`config.mk`:
```
export PLATFORM = ihp-sg13g2
export DESIGN_NAME = coeff_token_ctrl
export DESIGN_NICKNAME = d
export VERILOG_FILES = /design/src/rtl/cavlc_pkg.sv /design/src/rtl/cavlc_lzc16.sv /design/src/rtl/coeff_token_ctrl.sv
export SDC_FILE = /design/constraint.sdc
export NUM_CORES = 1
export LEC_CHECK = 0
export BUFFER_PORTS_ARGS = -buffer_cell sg13g2_buf_2
export CAP_MARGIN = 15
export CORE_ASPECT_RATIO = 0.75
export CORE_UTILIZATION = 47
export CTS_CLUSTER_SIZE = 6
export DETAILED_ROUTE_END_ITERATION = 12
export GPL_ROUTABILITY_DRIVEN = 0
export PLACE_DENSITY = 0.75
export SLEW_MARGIN = 20
export SYNTH_ARGS = -nofsm -noshare
export SYNTH_HDL_FRONTEND = slang
export SYNTH_HIERARCHICAL = 1
export SYNTH_SLANG_ARGS = --single-unit
```
`constraint.sdc`:
```
create_clock -name Clk -period 4.2 [get_ports Clk]
set_clock_uncertainty 0.15 [all_clocks]
set_input_delay 0.84 -clock Clk [delete_from_list [all_inputs] [get_ports Clk]]
set_output_delay 0.84 -clock Clk [all_outputs]
set_load 0.03 [all_outputs]
```
`src/rtl/cavlc_pkg.sv`:
```
// Shared types and constants for the CAVLC coeff_token decode path.
// Latency: n/a (declarations only).
// Backpressure: n/a.
//
// Contents: FSM state enum, table-class codes, the fixed-length zero code,
// datapath widths and the nC -> table-class mapping helper.
package cavlc_pkg;

  // Datapath widths
  localparam int WIN_W  = 16;  // bitstream window
  localparam int TC_W   = 5;   // TotalCoeff
  localparam int SH_W   = 5;   // shift amount
  localparam int LZ_W   = 5;   // leading-zero count, 0..16
  localparam int CLS_W  = 3;   // table class
  localparam int NC_W   = 5;   // neighbour count

  // Decoder states
  typedef enum logic [2:0] {
    ST_IDLE      = 3'd0,
    ST_WAIT_BITS = 3'd1,
    ST_LOOKUP    = 3'd2,
    ST_SHIFT     = 3'd3,
    ST_DONE      = 3'd4,
    ST_ERROR     = 3'd5
  } state_t;

  // Table classes; CLS_FLC is decoded locally, the rest go to the LUT bank
  localparam logic [CLS_W-1:0] CLS_NC0 = 3'd0;  // 0 <= nC < 2
  localparam logic [CLS_W-1:0] CLS_NC2 = 3'd1;  // 2 <= nC < 4
  localparam logic [CLS_W-1:0] CLS_NC4 = 3'd2;  // 4 <= nC < 8
  localparam logic [CLS_W-1:0] CLS_FLC = 3'd3;  // nC >= 8, 6-bit fixed code
  localparam logic [CLS_W-1:0] CLS_CDC = 3'd4;  // chroma DC

  // Fixed-length code meaning TotalCoeff = 0, TrailingOnes = 0
  localparam logic [5:0]      FLC_ZERO_CODE = 6'b000011;
  localparam logic [SH_W-1:0] FLC_LEN       = 5'd6;

  // Chroma DC wins over nC; otherwise pick by nC range.
  function automatic logic [CLS_W-1:0] nc_class(input logic            chroma_dc,
                                                 input logic [NC_W-1:0] nc);
    if (chroma_dc)      return CLS_CDC;
    else if (nc < 5'd2) return CLS_NC0;
    else if (nc < 5'd4) return CLS_NC2;
    else if (nc < 5'd8) return CLS_NC4;
    else                return CLS_FLC;
  endfunction

endpackage

```
`src/rtl/cavlc_lzc16.sv`:
```
// Leading-zero counter for the 16-bit bitstream window.
// Latency: combinational.
// Backpressure: none.
//
// Ports: din (window, MSB first), lz (0..16; 16 means all-zero window).
module cavlc_lzc16
  import cavlc_pkg::*;
(
  input  logic [WIN_W-1:0] din,
  output logic [LZ_W-1:0]  lz
);

  logic found;

  // Scan from the MSB; the first set bit fixes the count.
  always_comb begin
    lz    = LZ_W'(WIN_W);
    found = 1'b0;
    for (int i = WIN_W - 1; i >= 0; i--) begin
      if (!found && din[i]) begin
        lz    = LZ_W'(WIN_W - 1 - i);
        found = 1'b1;
      end
    end
  end

endmodule

```
`src/rtl/coeff_token_ctrl.sv`:
```
// Sequences one coeff_token decode: window capture, LUT lookup or FLC decode, shift.
// Latency: Start -> Done in 4 cycles (VLC) or 3 cycles (FLC) with bits/ack ready.
// Backpressure: stalls in WAIT_BITS on BitsValid and in SHIFT on ShiftAck.
//
// Ports: Clk/nRst; Start, nC, ChromaDC request; BitsIn/BitsValid window;
// ShiftReq/ShiftAmt/ShiftAck to the shifter; LutTable/LutLz/LutBits to and
// LutHit/LutTotalCoeff/LutTrailingOnes/LutNumShift from the LUT bank;
// Busy, Done, Error status; TotalCoeff/TrailingOnes result.
module coeff_token_ctrl
  import cavlc_pkg::*;
(
  input  logic              Clk,
  input  logic              nRst,
  input  logic              Start,
  input  logic [NC_W-1:0]   nC,
  input  logic              ChromaDC,
  input  logic [WIN_W-1:0]  BitsIn,
  input  logic              BitsValid,
  output logic              ShiftReq,
  output logic [SH_W-1:0]   ShiftAmt,
  input  logic              ShiftAck,
  output logic [CLS_W-1:0]  LutTable,
  output logic [3:0]        LutLz,
  output logic [WIN_W-1:0]  LutBits,
  input  logic              LutHit,
  input  logic [TC_W-1:0]   LutTotalCoeff,
  input  logic [1:0]        LutTrailingOnes,
  input  logic [SH_W-1:0]   LutNumShift,
  output logic              Busy,
  output logic              Done,
  output logic              Error,
  output logic [TC_W-1:0]   TotalCoeff,
  output logic [1:0]        TrailingOnes
);

  state_t            state_q, state_d;
  logic [CLS_W-1:0]  cls_q,   cls_d;
  logic [WIN_W-1:0]  bits_q,  bits_d;
  logic [3:0]        lz_q,    lz_d;
  logic [SH_W-1:0]   amt_q,   amt_d;
  logic [TC_W-1:0]   tc_q,    tc_d;
  logic [1:0]        t1_q,    t1_d;

  logic [LZ_W-1:0]   win_lz;
  logic [5:0]        flc_code;
  logic [TC_W-1:0]   flc_tc;
  logic [1:0]        flc_t1;
  logic              flc_err;
  logic              in_lookup;

  cavlc_lzc16 u_lzc (
    .din (BitsIn),
    .lz  (win_lz)
  );

  // Fixed-length code: 4-bit TotalCoeff-1 followed by 2-bit TrailingOnes,
  // except the reserved zero code.
  assign flc_code = BitsIn[WIN_W-1 -: 6];

  always_comb begin
    if (flc_code == FLC_ZERO_CODE) begin
      flc_tc = '0;
      flc_t1 = '0;
    end else begin
      flc_tc = {1'b0, flc_code[5:2]} + 5'd1;
      flc_t1 = flc_code[1:0];
    end
    flc_err = ({3'b000, flc_t1} > flc_tc);
  end

  always_comb begin
    state_d = state_q;
    cls_d   = cls_q;
    bits_d  = bits_q;
    lz_d    = lz_q;
    amt_d   = amt_q;
    tc_d    = tc_q;
    t1_d    = t1_q;

    case (state_q)
      ST_IDLE, ST_DONE: begin
        if (Start) begin
          cls_d   = nc_class(ChromaDC, nC);
          state_d = ST_WAIT_BITS;
        end else begin
          state_d = ST_IDLE;
        end
      end

      ST_WAIT_BITS: begin
        if (BitsValid) begin
          bits_d = BitsIn;
          lz_d   = win_lz[3:0];
          if (win_lz == LZ_W'(WIN_W)) begin
            // No code in the window can start with 16 zeros.
            tc_d    = '0;
            t1_d    = '0;
            amt_d   = '0;
            state_d = ST_ERROR;
          end else if (cls_q == CLS_FLC) begin
            if (flc_err) begin
              tc_d    = '0;
              t1_d    = '0;
              amt_d   = '0;
              state_d = ST_ERROR;
            end else begin
              tc_d    = flc_tc;
              t1_d    = flc_t1;
              amt_d   = FLC_LEN;
              state_d = ST_SHIFT;
            end
          end else begin
            state_d = ST_LOOKUP;
          end
        end
      end

      ST_LOOKUP: begin
        // A zero-length hit would stall the bitstream forever; treat as illegal.
        if (LutHit && (LutNumShift != '0)) begin
          tc_d    = LutTotalCoeff;
          t1_d    = LutTrailingOnes;
          amt_d   = LutNumShift;
          state_d = ST_SHIFT;
        end else begin
          tc_d    = '0;
          t1_d    = '0;
          amt_d   = '0;
          state_d = ST_ERROR;
        end
      end

      ST_SHIFT: begin
        if (ShiftAck) state_d = ST_DONE;
      end

      ST_ERROR: begin
        state_d = ST_IDLE;
      end

      default: begin
        state_d = ST_IDLE;
      end
    endcase
  end

  always_ff @(posedge Clk or negedge nRst) begin
    if (!nRst) begin
      state_q <= ST_IDLE;
      cls_q   <= CLS_NC0;
      bits_q  <= '0;
      lz_q    <= '0;
      amt_q   <= '0;
      tc_q    <= '0;
      t1_q    <= '0;
    end else begin
      state_q <= state_d;
      cls_q   <= cls_d;
      bits_q  <= bits_d;
      lz_q    <= lz_d;
      amt_q   <= amt_d;
      tc_q    <= tc_d;
      t1_q    <= t1_d;
    end
  end

  // Status and shifter handshake decode straight from the state register,
  // so reset drops ShiftReq without waiting for a clock.
  assign Busy     = !((state_q == ST_IDLE) || (state_q == ST_DONE));
  assign Done     = (state_q == ST_DONE);
  assign Error    = (state_q == ST_ERROR);
  assign ShiftReq = (state_q == ST_SHIFT);
  assign ShiftAmt = amt_q;

  assign TotalCoeff   = tc_q;
  assign TrailingOnes = t1_q;

  // LUT address is only presented during the lookup cycle.
  assign in_lookup = (state_q == ST_LOOKUP);
  assign LutTable  = in_lookup ? cls_q  : '0;
  assign LutLz     = in_lookup ? lz_q   : '0;
  assign LutBits   = in_lookup ? bits_q : '0;

endmodule
```
==> results of run 1 <==
## path summary, 6_finish.rpt
check / to / cells after the start / start
setup / recovery: TotalCoeff[4]$_DFFE_PN0P_ / 13 / BitsIn[13]
hold / removal: TrailingOnes[1]$_DFFE_PN0P_ / 2 / TrailingOnes[1]$_DFFE_PN0P_
setup reg to reg: TotalCoeff[4]$_DFFE_PN0P_ / 8 / state_q[1]$_DFFE_PN0P_
hold reg to reg: TrailingOnes[1]$_DFFE_PN0P_ / 2 / TrailingOnes[1]$_DFFE_PN0P_
max in group asynchronous: state_q[1]$_DFFE_PN0P_ / 3 / nRst
min in group asynchronous: TrailingOnes[0]$_DFFE_PN0P_ / 1 / nRst
## final cells by class
class	instances	share of cell area, %
clock inverter	2	0.233
timing repair buffer	95	17.7
inverter	17	1.98
multi-input combinational	161	37.5
clock buffer	9	2.79
sequential	38	39.8
## logic make-up after synthesis
kind of cell	share of synthesized area, %
multiplexers	9.92
AND/OR/NAND/NOR	23.9
flip-flops	48.4
XOR/XNOR	1.51
buffers and inverters	5.95
AO/OA/AOI/OAI	10.3
## cell usage after synthesis
library cell,n,share of area (%)
a21o_1,4,1.3
a21oi_1,10,2.4
a21oi_2,1,0.38
a221oi_1,5,1.9
a22oi_1,7,2.0
and2_1,26,6.1
and2_2,1,0.28
and4_1,2,0.76
buf_1,2,0.38
buf_2,3,0.71
buf_8,4,2.5
dfrbpq_1,38,48
inv_1,17,2.4
mux2_1,21,9.9
nand2_1,14,2.6
nand2b_1,5,1.2
nand3_1,3,0.71
nand3b_1,1,0.33
nor2_1,14,2.6
nor2b_1,7,1.7
nor2b_2,2,0.66
nor3_1,10,2.4
nor4_1,6,1.7
nor4_2,2,1.1
o21ai_1,10,2.4
or2_1,3,0.71
or3_1,3,0.99
xnor2_1,1,0.38
xor2_1,3,1.1
## metrics by stage
stage | cells | power, mW | hold WS, ns | utilization [%]
floorplan | 225 | 1.15 | 0.148 | -
global placement | 311 | 1.29 | 0.120 | 57.9
detailed placement | 311 | 1.30 | 0.124 | 57.9
CTS | 322 | 1.46 | 0.137 | 59.7
global route | 322 | 1.53 | 0.149 | 59.7
finish | 322 | 1.45 | 0.134 | 59.7
## state kept, by name (all words and copies together) (netlist names)
| name | cells |
|---|---|
| TrailingOnes | 2 |
| TotalCoeff | 5 |
| bits_q | 16 |
| state_q | 3 |
| ShiftAmt | 5 |
| cls_q | 3 |
| lz_q | 4 |
## power groups by stage
stage | logic [mW] | registers (mW) | clock network (mW)
global route | 0.565 | 0.792 | 0.178
finish | 0.516 | 0.776 | 0.159
detailed placement | 0.520 | 0.782 | 0
CTS | 0.522 | 0.778 | 0.164
global placement | 0.509 | 0.778 | 0
floorplan | 0.341 | 0.811 | 0
## layout by cell type, fill, tap and decap left out, types with 4 or more instances in the layout
master / netlist / routed
a21oi_1: 10 / 10
and2_1: 26 / 26
nor2b_1: 7 / 7
mux2_1: 21 / 21
nor4_1: 6 / 6
nor2_1: 14 / 14
nand2b_1: 5 / 5
nand2_1: 14 / 14
a221oi_1: 5 / 5
buf_1: 2 / 18
dfrbpq_1: 38 / 38
nor3_1: 10 / 10
a22oi_1: 7 / 7
buf_2: 3 / 77
inv_1: 17 / 19
a21o_1: 4 / 4
o21ai_1: 10 / 10
buf_4: 0 / 9
## critical path, cell delays in order
cell and delay (ns):
buf_2 0.06, buf_1 0.14, nor4_2 0.15, inv_1 0.09, nor4_1 0.12, a21o_1 0.17
or3_1 0.11, o21ai_1 0.09, a21oi_2 0.12, buf_1 0.18, buf_1 0.19, a221oi_1 0.08
a21oi_1 0.09
## per-layer routing
metal   GRT usage (%)  vias to the layer above  part of all wire (%)  wire [µm]
Metal1              -                      994                     -          -
Metal2           16.0                      834                    47       3870
Metal3           13.0                       40                    50       4110
Metal4              0                        0                   2.5        205
Metal5              0                        -                     0          0
==> reports/metrics.csv, run 1 <==
metric;value;unit
die-area;15800;µm²
grt-ovfl-total;0;
fin_crit;2.48;ns
diodes;0;
cp_max_fo;8;
critPathKind;in -> reg;
cts_setup_buffers;0;
drt_first_iter_violations;97;
swShare;29.3;%
avgRoutedWirePerCell;25.4;µm
avgViaCountPerCell;5.80;
core_area;7840;µm²
io_buffers;77;
drc;0;
critPathLaunchType;primary input;
drv_cap;0;
totalWireLength;8190;µm
clock_path_buffers;2;
drv_fanout;0;
crit_required;4.15;ns
holdBufCountCts;0;
p_leak;222;nW
synth.avg_cell_area;17.1;µm²
grt_pass1_vias;1957;
grt_max_degree;9;
multi_input_area;1750;µm²
dp.final_hpwl;6620;µm
routed-via-count;1868;
place_ws;1.51;ns
cts_buffers;9;
dpl_cell_area;4540;µm²
die_y;113;µm
synth.distinct_cells;29;
outcome;complete, no violations;
regToRegSetupSlack;2.75;ns
cts_resized;0;
synth_cells;225;
nets;362;
finalHoldViolCount;0;
relSlewSlack;88.1;%
antenna_found_initial;0;
finalWorstSetupSlack;1.72;ns
ios;79;
p_sw;0.425;mW
num_rows;20;
setup_violations;0;
antenna_left;0;
yosys_warnings;4;
crit_path_end_kind;flop;
fillers;440;
die_w;139;µm
hp-class;reg -> reg;
synth_area;3840;µm²
fin_crit_sh;58.9;%
cts.clk_slew.worst_paths;0.04;ns
syn-num-nets;265;
cts_htree_levels;3;
grt.total_usage;7.15;%
crit_arrival;2.42;ns
cts_tree;built;
power.share.clock;11.0;%
final_cell_area;4680;µm²
powerDensity;310;nW/µm²
worst_pin_slew;0.299;ns
fin_setup_tns;0;ns
dr.pass1.iters;4;
ff_latch_area;1860;µm²
clock_sinks;38;
start_util;49.0;%
fmax;404;MHz
seqPwrFrac;53.5;%
syn2layout_area_growth;21.7;%
max-vdd-ir-drop;0.00400;V
synth.yosys.seq_area_share;48.4;%
taps;0;
p_int;1.03;mW
comb_power_share;35.6;%
rsz0062_at_grt;false;
slew_viol_final;0;
synth_seq_cells;38;
cts-root-buf;buf_4;
grt_pass1_wl;12300;µm
drive_gt1_share;28.6;%
insertion_delay;0.22;ns
Power figures use the tool's default switching activity.
==> inputs of run 2 (changes only) <==
==> constraint.sdc (replaced) <==
create_clock -name Clk -period 2.4 [get_ports Clk]
set_clock_uncertainty 0.15 [all_clocks]
set_input_delay 0.48 -clock Clk [delete_from_list [all_inputs] [get_ports Clk]]
set_output_delay 0.48 -clock Clk [all_outputs]
set_load 0.03 [all_outputs]
==> run 2 against run 1 <==
Sequential share of layout area down 0.062 points; design area up 0.16%; routed wire length up 0.21%; register-to-register slack worse by 1.8 ns; via count down 0.48%; critical endpoint is now LutBits[14].
==> reports/metrics.csv, run 2 (synthesis gave the netlist of run 1 again) <==
metric;value;unit;change
diodes;0;;unchanged
comb_power_share;35.6;%;about the same
cts.clk_slew.worst_paths;0.04;ns;about the same
antenna_found_initial;0;;unchanged
rsz0062_at_grt;false;;
die-area;15800;µm²;unchanged
io_buffers;77;;unchanged
swShare;29.4;%;+0.10 points
path_cells;inv_1, and2_1, buf_1, buf_1, and2_1, buf_2;;
power.share.clock;11.1;%;about the same
crit_path_end_kind;output port;;
crit_family;buffers and inverters;;
p_leak;220;nW;-0.66%
die_w;139;µm;unchanged
r2r_cells;5;;-3
ios;79;;unchanged
die_y;113;µm;unchanged
insertion_delay;0.23;ns;about the same
hp-class;reg -> reg;;
drv_fanout;0;;unchanged
max-vdd-ir-drop;0.00404;V;+0.94%
r2r_start;state_q[0]$_DFFE_PN0P_;;
drv_cap;0;;unchanged
powerDensity;543;nW/µm²;+75%
taps;0;;unchanged
avgViaCountPerCell;5.76;;-0.79%
totalWireLength;8210;µm;+0.21%
cts_buffers;9;;unchanged
cp_max_fo;8;;unchanged
seqPwrFrac;53.3;%;-0.2 points
fmax;514;MHz;
drc;0;;unchanged
core_area;7840;µm²;unchanged
final_cell_mix;buf_2, dfrbpq_1, and2_1;;
slowest_stage;dfrbpq_1;;
drt_first_iter_violations;69;;-29%
nets;363;;+0.28%
antenna_left;0;;unchanged
final_common_cell;buf_2;;
path_depth;6;;-7
fillers;437;;-0.68%
grt_pass1_wl;12900;µm;+4.6%
critPathKind;reg -> out;;
clock_path_buffers;2;;unchanged
total_power;2.55;mW;+75%
drive_gt1_share;28.5;%;-0.088 points
dr.pass1.iters;4;;unchanged
outcome;complete, no violations;;
fin_setup_tns;0;ns;unchanged
p_sw;0.748;mW;+76%
setup_violations;0;;unchanged
avgRoutedWirePerCell;25.4;µm;-0.10%
worst-path-buf-inv;4;;-1
critPathLaunchType;flop;;
clock_sinks;38;;unchanged
cts_setup_buffers;0;;unchanged
dp.final_hpwl;6720;µm;+1.5%
holdBufCountCts;0;;unchanged
cts_htree_levels;3;;unchanged
regToRegSetupSlack;0.93;ns;-1.82 ns
grt_pass1_vias;2031;;+3.8%
routed-via-count;1859;;-0.48%
min_from;TrailingOnes[1]$_DFFE_PN0P_;;
top_register;bits_q;;
multi_input_area;1750;µm²;unchanged
fin_crit;1.95;ns;
min_to;TrailingOnes[1]$_DFFE_PN0P_;;
syn2layout_area_growth;21.9;%;
largest_reg_flops;16;;unchanged
grt-ovfl-total;0;;unchanged
finalHoldViolCount;0;;unchanged
crit_arrival;1.32;ns;-1.10 ns
slowest_delay;0.20;ns;about the same
relSlewSlack;88.9;%;+0.84 points
cts-root-buf;buf_4;;
start_util;49.0;%;unchanged
grt_max_degree;9;;unchanged
fin_hold_ws;0.139;ns;+0.00424 ns
fin_crit_sh;81.1;%;
grt.total_usage;7.44;%;+0.29 points
cts_tree;built;;
r2r_end;bits_q[14]$_DFFE_PN0P_;;
postLayoutCoreUtil;59.8;%;+0.093 points
worst_pin_slew;0.278;ns;-0.0210 ns
cts_resized;0;;unchanged
hold_depth;2;;unchanged
p_int;1.80;mW;+75%
crit_required;1.77;ns;-2.38 ns
num_rows;20;;unchanged
slew_viol_final;0;;unchanged
ff_latch_area;1860;µm²;unchanged
-- run 2: changes by cell type in the layout (fill, tap and decap cells not counted), sizes merged --
cell	delta
buf	+1
-- run 2: area by class of cell --
class                   instances  share of cell area [%]
multi-input cells             161                    37.4
inverters                      17                    1.98
repair buffers                 96                    17.9
clock buffers                   9                    2.79
flip-flops and latches         38                    39.7
clock inverters                 2                   0.232
-- run 2: worst max path at each step --
stage,to,startpoint,slack (ns)
after floorplan,TotalCoeff[2]$_DFFE_PN0P_,BitsIn[3],0.59
after global placement,ShiftAmt[1]$_DFFE_PN0P_,BitsIn[10],0.33
after detailed placement,ShiftAmt[1]$_DFFE_PN0P_,BitsIn[10],0.25
after CTS,LutBits[14],state_q[2]$_DFFE_PN0P_,0.43
after global routing,LutBits[14],state_q[2]$_DFFE_PN0P_,0.29
final,LutBits[14],state_q[2]$_DFFE_PN0P_,0.45
-- run 2: worst reg2reg max path: stages (launching register included) --
cell and delay (ns):
dfrbpq_1 0.25, nor2b_2 0.17, and2_1 0.16, buf_1 0.21, buf_1 0.22, mux2_1 0.20
-- run 2: layer usage --
metal   vias to the layer above  track usage [%]  wire (µm)
Metal5                        -                0          0
Metal4                        0           0.0307        195
Metal3                       36             12.5       4020
Metal2                      820             18.0       4000
Metal1                     1003                -          -
-- run 2: power by group through the flow --
stage	logic [mW]	registers, mW	clock network (mW)
3_3_place_gp	0.894	1.36	0
6_report	0.906	1.36	0.283
5_1_grt	0.994	1.38	0.317
4_1_cts	0.917	1.36	0.288
2_1_floorplan	0.596	1.42	0
3_5_place_dp	0.911	1.37	0
-- run 2: metrics by stage --
stage / std cells / setup slack, ns / area (µm²)
after detailed placement: 312 / 0.255 / 4540
final: 323 / 0.453 / 4680
after global placement: 312 / 0.331 / 4540
after floorplan: 225 / 0.593 / 3840
after CTS: 323 / 0.430 / 4680
after global routing: 323 / 0.289 / 4680
==> inputs of run 3 (changes only) <==
==> constraint.sdc (replaced) <==
create_clock -name Clk -period 1.8 [get_ports Clk]
set_clock_uncertainty 0.15 [all_clocks]
set_input_delay 0.36 -clock Clk [delete_from_list [all_inputs] [get_ports Clk]]
set_output_delay 0.36 -clock Clk [all_outputs]
set_load 0.03 [all_outputs]
==> run 3 against run 2 <==
Final cell count up 7.7%; first-iteration DRC count up 110%; via count up 4.5%; global-route usage up 0.15 points; routed wire length up 1.9%; largest cell class unchanged; highest routed layer unchanged.
==> reports/metrics.csv, run 3 (synthesis gave the netlist of run 1 again) <==
metric;value;unit;change
outcome;complete, no violations;;
rsz0062_at_grt;false;;
die_w;139;µm;unchanged
max-vdd-ir-drop;0.0171;V;+320%
grt_use_metal3;13.3;%;+0.82 points
dr.pass1.iters;4;;unchanged
postLayoutCoreUtil;62.4;%;+2.7 points
io_buffers;77;;unchanged
largest_reg_flops;16;;unchanged
start_util;49.0;%;unchanged
fin_setup_tns;0;ns;unchanged
crit_required;1.29;ns;-0.48 ns
slew_viol_final;0;;unchanged
grt_pass1_wl;13100;µm;+1.5%
grt.total_usage;7.59;%;+0.15 points
die_y;113;µm;unchanged
cp_max_fo;8;;unchanged
drv_fanout;0;;unchanged
fin_crit;1.68;ns;
grt-ovfl-total;0;;unchanged
routed-via-count;1942;;+4.5%
antenna_left;0;;unchanged
grt_max_degree;9;;unchanged
worst_pin_slew;0.221;ns;-0.0573 ns
insertion_delay;0.23;ns;about the same
grt_util_metal4;0;%;-0.031 points
setup_violations;0;;unchanged
r2r_start;state_q[2]$_DFFE_PN0P_;;
holdBufCountCts;0;;unchanged
crit_arrival;1.17;ns;-0.15 ns
final_cell_mix;buf_2, dfrbpq_1, buf_1;;
cts.clk_slew.worst_paths;0.04;ns;about the same
p_leak;214;nW;-3.1%
r2r_cells;8;;+3
cts_tree;built;;
drive_gt1_share;29.9;%;+1.4 points
dp.final_hpwl;6840;µm;+1.7%
clock_path_buffers;2;;unchanged
die-area;15800;µm²;unchanged
taps;0;;unchanged
crit_path_end_kind;output port;;
use_metal2;17.6;%;-0.40 points
fin_crit_sh;93.1;%;
hp-class;reg -> reg;;
num_rows;20;;unchanged
clock_sinks;38;;unchanged
hold_depth;2;;unchanged
cts_htree_levels;3;;unchanged
r2r_end;TotalCoeff[3]$_DFFE_PN0P_;;
top_register;bits_q;;
drv_cap;0;;unchanged
avgViaCountPerCell;5.58;;-3.0%
cts_buffers;9;;unchanged
ios;79;;unchanged
grt_pass1_vias;2145;;+5.6%
drc;0;;unchanged
min_from;TrailingOnes[1]$_DFFE_PN0P_;;
fillers;412;;-5.7%
min_to;TrailingOnes[1]$_DFFE_PN0P_;;
nets;388;;+6.9%
cts-root-buf;buf_4;;
diodes;0;;unchanged
core_area;7840;µm²;unchanged
syn2layout_area_growth;27.3;%;
relSlewSlack;91.2;%;+2.3 points
powerDensity;701;nW/µm²;+29%
grt_busiest_layer;Metal2;;
critPathLaunchType;flop;;
antenna_found_initial;0;;unchanged
totalWireLength;8360;µm;+1.9%
fmax;596;MHz;
regToRegSetupSlack;0.36;ns;-0.57 ns
drt_first_iter_violations;144;;+110%
final_common_cell;buf_2;;
avgRoutedWirePerCell;24.0;µm;-5.4%
critPathKind;reg -> out;;
finalHoldViolCount;0;;unchanged
[run 3: cell types whose count changed in the layout (fill, tap and decap cells not counted), sizes merged]
cell  change
buf      +25
[run 3: per-stage QoR]
stage | setup WS, ns | cell area, µm² | total power, mW | hold WS, ns | cells
after floorplan | 0.113 | 3840 | 2.69 | 0.148 | 225
after global placement | -0.0221 | 4750 | 3.03 | 0.119 | 337
after detailed placement | -0.0630 | 4750 | 3.07 | 0.123 | 337
after CTS | 0.0263 | 4890 | 3.45 | 0.135 | 348
after global routing | 0.0141 | 4890 | 3.62 | 0.152 | 348
final | 0.123 | 4890 | 3.43 | 0.138 | 348
[run 3: final cells by class]
class	instances	area, µm²	area share [%]
Sequential cell	38	1860	38.0
Timing Repair Buffer	121	1040	21.3
Clock buffer	9	131	2.67
Inverter	17	92.5	1.89
Multi-Input combinational cell	161	1750	35.9
Clock inverter	2	10.9	0.222
[run 3: worst max path at each step]
stage | start | to | cells after the start
2_1_floorplan | BitsIn[3] | TotalCoeff[2]$_DFFE_PN0P_ | 8
4_1_cts | state_q[2]$_DFFE_PN0P_ | LutBits[13] | 6
6_report | state_q[2]$_DFFE_PN0P_ | LutBits[9] | 6
5_1_grt | state_q[2]$_DFFE_PN0P_ | LutBits[9] | 6
3_5_place_dp | BitsIn[12] | TotalCoeff[1]$_DFFE_PN0P_ | 10
3_3_place_gp | BitsIn[11] | ShiftAmt[2]$_DFFE_PN0P_ | 11
[run 3: what timing repair did]
action | CTS | global route
endpoints found under the setup margin | 0 | 8
setup buffers | 0 | 0
gates resized for setup | 0 | 2
[run 3: critical path: stages (launching register included)]
cell and delay, ns:
dfrbpq_1 0.20, inv_1 0.10, and2_2 0.17, buf_2 0.12
buf_2 0.13, and2_1 0.11, buf_2 0.11
[run 3: routing by layer]
layer	share of wire, %	routed length (µm)
Metal5	0	0
Metal4	2.2	182
Metal3	50	4170
Metal2	48	4010
[run 3: where the power goes]
part	total, mW	internal (mW)	switching [mW]
clock	0.386	0.186	0.200
sequential	1.81	1.68	0.132
combinational	1.24	0.559	0.678
total	3.43	2.42	1.01
